--- src/rtl/operand_stage_pkg.sv ---
// Shared datapath types and ALU operation codes for the operand stage and its register file.
package operand_stage_pkg;

    localparam int DATA_PATH_WIDTH     = 32;
    localparam int ALU_CODE_PATH_WIDTH = 4;
    localparam int REG_NUM_PATH_WIDTH  = 5;

    typedef logic [DATA_PATH_WIDTH-1:0]     DataPath;
    typedef logic [ALU_CODE_PATH_WIDTH-1:0] ALUCodePath;
    typedef logic [REG_NUM_PATH_WIDTH-1:0]  RegNumPath;

    localparam ALUCodePath ALU_CODE_ADD = 4'd0;
    localparam ALUCodePath ALU_CODE_SUB = 4'd1;
    localparam ALUCodePath ALU_CODE_AND = 4'd2;
    localparam ALUCodePath ALU_CODE_OR  = 4'd3;
    localparam ALUCodePath ALU_CODE_XOR = 4'd4;
    localparam ALUCodePath ALU_CODE_SLT = 4'd5;
    localparam ALUCodePath ALU_CODE_SLL = 4'd6;
    localparam ALUCodePath ALU_CODE_SRL = 4'd7;

    // True when a write lands on a real register and matches the given read index.
    function automatic logic write_hits(input logic we, input RegNumPath wr_num, input RegNumPath rd_num);
        return we && (wr_num != 5'd0) && (wr_num == rd_num);
    endfunction

endpackage

--- src/rtl/operand_stage_register_file.sv ---
// 2-read/1-write register file with hardwired-zero r0.
// Same-edge write forwarding is enabled by OPERAND_STAGE_WRITE_BYPASS_EN.
module register_file
    import operand_stage_pkg::*;
#(
    parameter int DATA_WIDTH    = DATA_PATH_WIDTH,
    parameter int REG_NUM_WIDTH = REG_NUM_PATH_WIDTH
) (
    input  logic                     clk,
    input  logic                     rst,
    input  logic [REG_NUM_WIDTH-1:0] rdNumA,
    input  logic [REG_NUM_WIDTH-1:0] rdNumB,
    output logic [DATA_WIDTH-1:0]    rdDataA,
    output logic [DATA_WIDTH-1:0]    rdDataB,
    input  logic                     wrEnable,
    input  logic [REG_NUM_WIDTH-1:0] wrNum,
    input  logic [DATA_WIDTH-1:0]    wrData
);

    localparam int DEPTH = 1 << REG_NUM_WIDTH;

    logic [DATA_WIDTH-1:0] r_regs [DEPTH];
    logic                  w_hit_a;
    logic                  w_hit_b;

    // Register storage; r0 is never written so its reads stay zero.
    always_ff @(posedge clk or posedge rst) begin
        if (rst) begin
            for (int i = 0; i < DEPTH; i++) begin
                r_regs[i] <= '0;
            end
        end else if (wrEnable && (wrNum != '0)) begin
            r_regs[wrNum] <= wrData;
        end
    end

`ifdef OPERAND_STAGE_WRITE_BYPASS_EN
    assign w_hit_a = wrEnable && (wrNum != '0) && (wrNum == rdNumA);
    assign w_hit_b = wrEnable && (wrNum != '0) && (wrNum == rdNumB);
`else
    assign w_hit_a = 1'b0;
    assign w_hit_b = 1'b0;
`endif

    assign rdDataA = (rdNumA == '0) ? '0 : (w_hit_a ? wrData : r_regs[rdNumA]);
    assign rdDataB = (rdNumB == '0) ? '0 : (w_hit_b ? wrData : r_regs[rdNumB]);

endmodule

--- src/rtl/operand_stage.sv ---
// Operand fetch stage: register-file read, immediate select and a one-entry output latch.
// Build option OPERAND_STAGE_WRITE_BYPASS_EN forwards same-edge writeback data to the reads.
module operand_stage
    import operand_stage_pkg::*;
#(
    parameter int DATA_WIDTH    = DATA_PATH_WIDTH,
    parameter int REG_NUM_WIDTH = REG_NUM_PATH_WIDTH,
    parameter int CODE_WIDTH    = ALU_CODE_PATH_WIDTH
) (
    input  logic                     clk,
    input  logic                     rst,
    input  logic                     inValid,
    output logic                     inReady,
    input  logic [REG_NUM_WIDTH-1:0] rsNum,
    input  logic [REG_NUM_WIDTH-1:0] rtNum,
    input  logic [REG_NUM_WIDTH-1:0] dstNum,
    input  logic [DATA_WIDTH-1:0]    imm,
    input  logic                     useImm,
    input  logic [CODE_WIDTH-1:0]    inCode,
    input  logic                     wrEnable,
    input  logic [REG_NUM_WIDTH-1:0] wrNum,
    input  logic [DATA_WIDTH-1:0]    wrData,
    output logic                     outValid,
    input  logic                     outReady,
    input  logic                     flush,
    output logic [DATA_WIDTH-1:0]    aluInA,
    output logic [DATA_WIDTH-1:0]    aluInB,
    output logic [CODE_WIDTH-1:0]    aluCode,
    output logic [REG_NUM_WIDTH-1:0] outDstNum
);

    logic                     r_valid;
    logic [DATA_WIDTH-1:0]    r_a;
    logic [DATA_WIDTH-1:0]    r_b;
    logic [CODE_WIDTH-1:0]    r_code;
    logic [REG_NUM_WIDTH-1:0] r_dst;
    logic [DATA_WIDTH-1:0]    w_rd_a;
    logic [DATA_WIDTH-1:0]    w_rd_b;
    logic                     w_accept;

    register_file #(
        .DATA_WIDTH    (DATA_WIDTH),
        .REG_NUM_WIDTH (REG_NUM_WIDTH)
    ) u_register_file (
        .clk      (clk),
        .rst      (rst),
        .rdNumA   (rsNum),
        .rdNumB   (rtNum),
        .rdDataA  (w_rd_a),
        .rdDataB  (w_rd_b),
        .wrEnable (wrEnable),
        .wrNum    (wrNum),
        .wrData   (wrData)
    );

    assign inReady  = !r_valid || outReady;
    assign w_accept = inValid && inReady && !flush;

    // Output latch: flush wins, then accept (replaces a draining entry), then drain.
    always_ff @(posedge clk or posedge rst) begin
        if (rst) begin
            r_valid <= 1'b0;
            r_a     <= '0;
            r_b     <= '0;
            r_code  <= '0;
            r_dst   <= '0;
        end else if (flush) begin
            r_valid <= 1'b0;
        end else if (w_accept) begin
            r_valid <= 1'b1;
            r_a     <= w_rd_a;
            r_b     <= useImm ? imm : w_rd_b;
            r_code  <= inCode;
            r_dst   <= dstNum;
        end else if (outReady) begin
            r_valid <= 1'b0;
        end
    end

    assign outValid  = r_valid;
    assign aluInA    = r_a;
    assign aluInB    = r_b;
    assign aluCode   = r_code;
    assign outDstNum = r_dst;

endmodule

--- config.mk ---
export PLATFORM = asap7
export DESIGN_NAME = operand_stage
export DESIGN_NICKNAME = d
export VERILOG_FILES = /design/src/rtl/operand_stage_pkg.sv /design/src/rtl/operand_stage_register_file.sv /design/src/rtl/operand_stage.sv
export SDC_FILE = /design/constraint.sdc
export NUM_CORES = 2
export LEC_CHECK = 0
export BUFFER_PORTS_ARGS = -buffer_cell BUFx2_ASAP7_75t_R
export CAP_MARGIN = 40
export CELL_PAD_IN_SITES_DETAIL_PLACEMENT = 0
export CELL_PAD_IN_SITES_GLOBAL_PLACEMENT = 1
export CORE_MARGIN = 1.5
export CORE_UTILIZATION = 47
export CORNER = BC
export DETAILED_ROUTE_END_ITERATION = 6
export GPL_ROUTABILITY_DRIVEN = 0
export PLACE_DENSITY = 0.84
export RECOVER_POWER = 25
export SETUP_SLACK_MARGIN = 40.0
export SLEW_MARGIN = 5
export SYNTH_ARGS = -nofsm -noshare
export SYNTH_HDL_FRONTEND = slang
export SYNTH_HIERARCHICAL = 1
export SYNTH_MINIMUM_KEEP_SIZE = 0
export SYNTH_SLANG_ARGS = --single-unit
--- constraint.sdc ---
# times in ps, capacitances in fF
create_clock -name clk -period 1790 [get_ports clk]
set_clock_uncertainty 15 [all_clocks]
set_input_delay 0 -clock clk [delete_from_list [all_inputs] [get_ports clk]]
set_output_delay 0 -clock clk [all_outputs]
set_load 1 [all_outputs]
# After elaboration in Yosys (flattened, before gate mapping)
# Index checks and enable logic that the tools add are counted.
[op_classes]
n_eq_ne = 0
n_lt_le_gt_ge = 4
n_mux = 15
reduce_logical = 12
mul = 0
div_mod_pow = 0
n_bitwise = 4
addsub = 0
n_shift = 0
[op_table]
columns = ["cell", "n"]
rows = [
  ["$bwmux W1024", 1],
  ["$bmux W32 S5", 2],
  ["$mux W32", 8],
  ["$demux W32 S5", 1],
  ["$ge A6 B6 Y1 const B", 3],
  ["$not A5 Y6", 3],
  ["$logic_not A5 Y1", 2],
  ["$lt A6 B1 Y1 const B", 1],
  ["$reduce_bool A5 Y1", 1],
  ["$logic_and A1 B1 Y1", 4],
  ["$mux W1", 3],
  ["$reduce_bool A3 Y1", 1],
  ["$logic_not A1 Y1", 2],
  ["$reduce_and A2 Y1", 1],
  ["$logic_or A1 B1 Y1", 1],
  ["$not A1 Y1", 1],
]
[word_totals]
latchBits = 0
ff_bits = 1098
out_inout_bits = 75
rom_bits = 0
word_cells = 72
input_bits = 95
mem_count = 0
ram_bits = 0

# Depth between registers and ports, before layout
[logic_depth]
word_depth = 6
mapped_depth = 12
ltp_nobuf = 8

# Hierarchy
# The synthesis kept the hierarchy.
[by_module_without_submodules]
columns = ["module", "seq_area_each_um2", "area_each_um2", "n_inst", "cells_each"]
rows = [
  ["register_file", 376.047, 929.213, 1, 6902],
  ["operand_stage", 28.052, 62.388, 1, 436],
]

# Worst setup path before layout
# OpenSTA, ideal clock, no wires.
[synth_timing]
path_kind = "input -> register"
start = "input port rtNum[0]"
end = "register r_b[11], in the netlist aluInB[11]"
cell_stages = 12
path_slack_ps = 1573.5
arrival_time_ps = 186.6
n_path_buf = 4
setup_time_ps = 15.0
required_time_ps = 1760.0
cell_sequence = "BUFx3 BUFx6f BUFx3 BUFx3 NAND2x1 OA21x2 AO221x1 AND3x1 OA31x2 NOR2x1 AO21x1 AOI21x1"
[synth_via]
elab_chain_cells = 6
elab_cells_between_ends = 7
cone_classes = "5 x mux; 1 x bitwise; 1 x reduce/logical"
[synth_rtl]
columns = ["item", "line_no", "rtl"]
rows = [
  ["start, declared", "operand_stage.sv:15", "input logic [REG_NUM_WIDTH-1:0] rtNum,"],
  ["$not A5 Y6 (implied by the code)", "operand_stage_register_file.sv:46", "assign rdDataB = (rdNumB == '0) ? '0 : (w_hit_b ? wrData : r_regs[rdNumB]);"],
  ["$bmux W32 S5", "operand_stage_register_file.sv:46", ""],
  ["$mux W32 (implied by the code) (2 in a row)", "operand_stage_register_file.sv:46", ""],
  ["$mux W32 *", "operand_stage_register_file.sv:46", ""],
  ["net w_rd_b[11]", "operand_stage.sv:38", "logic [DATA_WIDTH-1:0] w_rd_b;"],
  ["$mux W32 *", "operand_stage.sv:72", "r_b <= useImm ? imm : w_rd_b;"],
  ["end signal, assigned", "operand_stage.sv:72", ""],
  ["end, declared", "operand_stage.sv:34", "logic [DATA_WIDTH-1:0] r_b;"],
]
# The timed path passes the listed nets; every way through them passes the cells marked *. The select of a mux whose other input is x is not followed.
# A chain may end at the register's enable or synchronous reset.

==> results.json <==
{
  "status": "finished with violations",
  "violations": "max-capacitance violations, max-slew violations",
  "fin_crit_sh_pct": 32.6,
  "crit_start": "rst",
  "end_kind": "async pin",
  "start_util_pct": 47.3,
  "wl_m3_um": 16300,
  "n_antenna_cell": 0,
  "fmax_ghz": 1.71,
  "grt_pass1_wl_um": 47200,
  "dp.final_hpwl_um": 19800,
  "wl_per_cell_um": 3.79,
  "fp.dieH_um": 48.9,
  "min_path_type": "input port to flip-flop",
  "place_area_um2": 1030,
  "clkLatencyLatePin_ps": 83,
  "cts_buffer_depth": 3,
  "fin_crit_ps": 583,
  "cts_tree": "built",
  "post-place-ws_ps": 1307,
  "power_mw": 3.09,
  "cts_sinks": 1066,
  "crit_family": "buffers and inverters",
  "ios": 170,
  "drv_cap": 3,
  "first_iter_violations": 2743,
  "worst-path-stages": 14,
  "fin_nets": 8678,
  "crit_top_cell": "BUFx2",
  "vias_per_cell": 9.16,
  "track_usage_pct": 16.5,
  "rr_startpoint": "outValid",
  "ys_seq_area_share_pct": 40.8,
  "drtAntennaViolNets": 0,
  "timing_worst_setup_path_type": "input port to async pin",
  "crit_path_end": "u_register_file/r_regs[93]",
  "cpMaxStageDelayCell": "BUFx2",
  "firstDrtPassIters": 6,
  "setup_violations": 0,
  "cts_buffers": 57,
  "h-tree-depth": 2,
  "row_count": 169,
  "hold_viol": 0,
  "area_delta_synth_final_pct": 11.5,
  "slew_violations": 347,
  "wl_um": 34300,
  "wl_m2_um": 10100,
  "grt_max_degree": 123,
  "synth_cell_types": 36,
  "critPathMaxStageDelay_ps": 129,
  "critical_path_peak_fanout": 114,
  "syn-cell-area_um2": 992,
  "cp-start-kind": "input port",
  "worst_pin_slew_ps": 463,
  "r2r_setup_slack_ps": 1445,
  "setup_slack_ps": 1207,
  "cts-root-buf": "BUFx16f",
  "cp_data_arrival_time_ps": 661,
  "clk_pin_slew_ps": 18,
  "layout-drive-gt1-share_pct": 37.7,
  "crit_chain": "BUFx2 -> BUFx2 -> BUFx2 -> BUFx2 -> BUFx2 -> BUFx2 -> BUFx2 -> BUFx2 -> INVx1 -> BUFx2 -> BUFx2 -> BUFx2 -> BUFx6f -> BUFx6f",
  "slew_headroom_pct": -44.6,
  "dieArea_um2": 2390,
  "grt_pass1_vias": 68000,
  "rr_worst_depth": 6,
  "ir_drop_mv": 1.43,
  "num_vias": 82900,
  "ys_ff_latch": 1066,
  "setup_tns_ps": 0,
  "yosysWarningCount": 33,
  "path_buf_inv": 14,
  "final_cell_area_um2": 1110,
  "port_buffers": 169,
  "grt_overflow": 0,
  "die_w_um": 48.9,
  "cp.required_ps": 1868,
  "fillCellCount": 10400,
  "reg2reg_to": "aluInB[25]",
  "m4_length_um": 6830,
  "coreArea_um2": 2090,
  "syn_inst": 7338,
  "hold_slack_ps": 6.15,
  "remaining_drc_errors": 0,
  "p_leak_nw": 598,
  "powerDensity_nw_per_um2": 2790,
  "avgSynthCellArea_um2": 0.135,
  "rsz0062_at_grt": "no"
}
==> final cells by class <==
class | instances | area (um^2) | area share (%)
multi-input cells | 4932 | 505 | 45.6
flip-flops and latches | 1066 | 404 | 36.5
repair buffers | 885 | 80.9 | 7.32
tie cells | 1066 | 46.6 | 4.22
clock buffers | 83 | 29.7 | 2.68
inverters | 575 | 25.4 | 2.29
well taps | 423 | 12.3 | 1.12
clock inverters | 21 | 2.26 | 0.204
==> metal layers <==
metal	vias up	GRT usage (%)	share of wire, %
M2	46300	37.2	30
M5	29	2.77	2.8
M1	26600	-	-
M4	768	7.67	20
M6	0	0.111	0.15
M7	-	0	0
M3	9206	33.4	48
==> how the worst min path moves through the flow <==
stage / start / to / slack, ps / depth (start not counted)
floorplan: inValid / outValid / -10 / 1
global placement: inValid / outValid / 5 / 2
detailed placement: inValid / outValid / 5 / 2
CTS: wrData[10] / u_register_file/r_regs[202] / 0.05 / 7
global route: rsNum[2] / aluInA[18] / 4 / 6
finish: wrData[7] / u_register_file/r_regs[711] / 6 / 7
==> logic make-up (layout without fill, tap and decap cells) <==
kind of cell           count (synthesis)  after routing  synth area share [%]
AND/OR/NAND/NOR                     2123           2123                  18.9
flip-flops                          1066           1066                  40.8
other                                  2           1066               0.00882
buffers and inverters               1338           1564                  8.45
AO/OA/AOI/OAI                       2809           2809                  31.9
==> Yosys cell counts <==
| cell type | instances | area share, % |
|---|---|---|
| NAND2x1 | 1462 | 13 |
| OA21x2 | 1223 | 13 |
| DFFASRHQNx1 | 1066 | 41 |
| BUFx2 | 685 | 5.0 |
| OA211x2 | 632 | 7.4 |
| INVx1 | 571 | 2.5 |
| AO21x1 | 508 | 4.5 |
| AND2x2 | 225 | 2.0 |
| OR3x1 | 197 | 1.7 |
| AO221x1 | 139 | 2.0 |
| AOI21x1 | 92 | 1.1 |
| AND3x1 | 78 | 0.69 |
| OR4x1 | 77 | 0.79 |
| BUFx3 | 61 | 0.54 |
| OA31x2 | 57 | 1.3 |
| AOI221x1 | 56 | 1.2 |
| NOR2x1 | 50 | 0.44 |
| AO31x2 | 26 | 0.61 |
| OR2x2 | 26 | 0.23 |
| OA221x2 | 22 | 0.52 |
| AOI22x1 | 16 | 0.24 |
| OAI21x1 | 16 | 0.19 |
| AO33x2 | 10 | 0.15 |
| BUFx12f | 8 | 0.21 |
| OA22x2 | 7 | 0.10 |
| BUFx4f | 5 | 0.059 |
| AND4x1 | 4 | 0.041 |
| AOI211x1 | 4 | 0.071 |
| BUFx6f | 4 | 0.059 |
| INVx2 | 3 | 0.018 |
| NAND2x2 | 2 | 0.029 |
| TIEHIx1 | 2 | 0.0088 |
| AND3x2 | 1 | 0.010 |
| AO32x1 | 1 | 0.012 |
| INVx3 | 1 | 0.0074 |
| NOR2x2 | 1 | 0.015 |
==> stage by stage <==
stage	utilization, %	cells
floorplan	-	8402
global placement	48.5	8338
detailed placement	49.3	8386
CTS	52.7	9040
global route	52.8	9051
finish	52.8	9051
==> worst reg2reg max path, stage delays in order (launching register included) <==
cell and delay (ps):
DFFASRHQNx1 51, NOR2x2 20, BUFx3 32, BUFx3 120
OA31x2 60, AOI21x1 10, BUFx2 17
==> flip-flops by register name, indices dropped and copies added (netlist names) <==
| signal | flops |
|---|---|
| aluCode | 4 |
| aluInA | 32 |
| aluInB | 32 |
| outDstNum | 5 |
| outValid | 1 |
| u_register_file/r_regs | 992 |
==> where the power goes <==
part / internal, mW / total, mW / switching, mW
clock: 0.504 / 0.849 / 0.345
combinational: 0.552 / 0.997 / 0.445
sequential: 1.08 / 1.24 / 0.163
total: 2.13 / 3.09 / 0.953
==> cells in the final DEF, fill, tap and decap left out, types with 57 or more instances in the layout <==
cell type / count
AND2x2: 225
AND3x1: 72
AO21x1: 508
AO221x1: 139
AOI21x1: 92
BUFx16f: 58
BUFx2: 731
BUFx3: 82
DFFASRHQNx1: 1066
INVx1: 565
NAND2x1: 1450
OA211x2: 632
OA21x2: 1223
OA31x2: 57
OR3x1: 197
OR4x1: 77
TIEHIx1: 1066
==> what timing repair did <==
action                                  CTS  global route
setup buffers                             0             0
endpoints found under the hold margin  1297             0
hold buffers                            550             0
(Power assumes the default switching activity.)
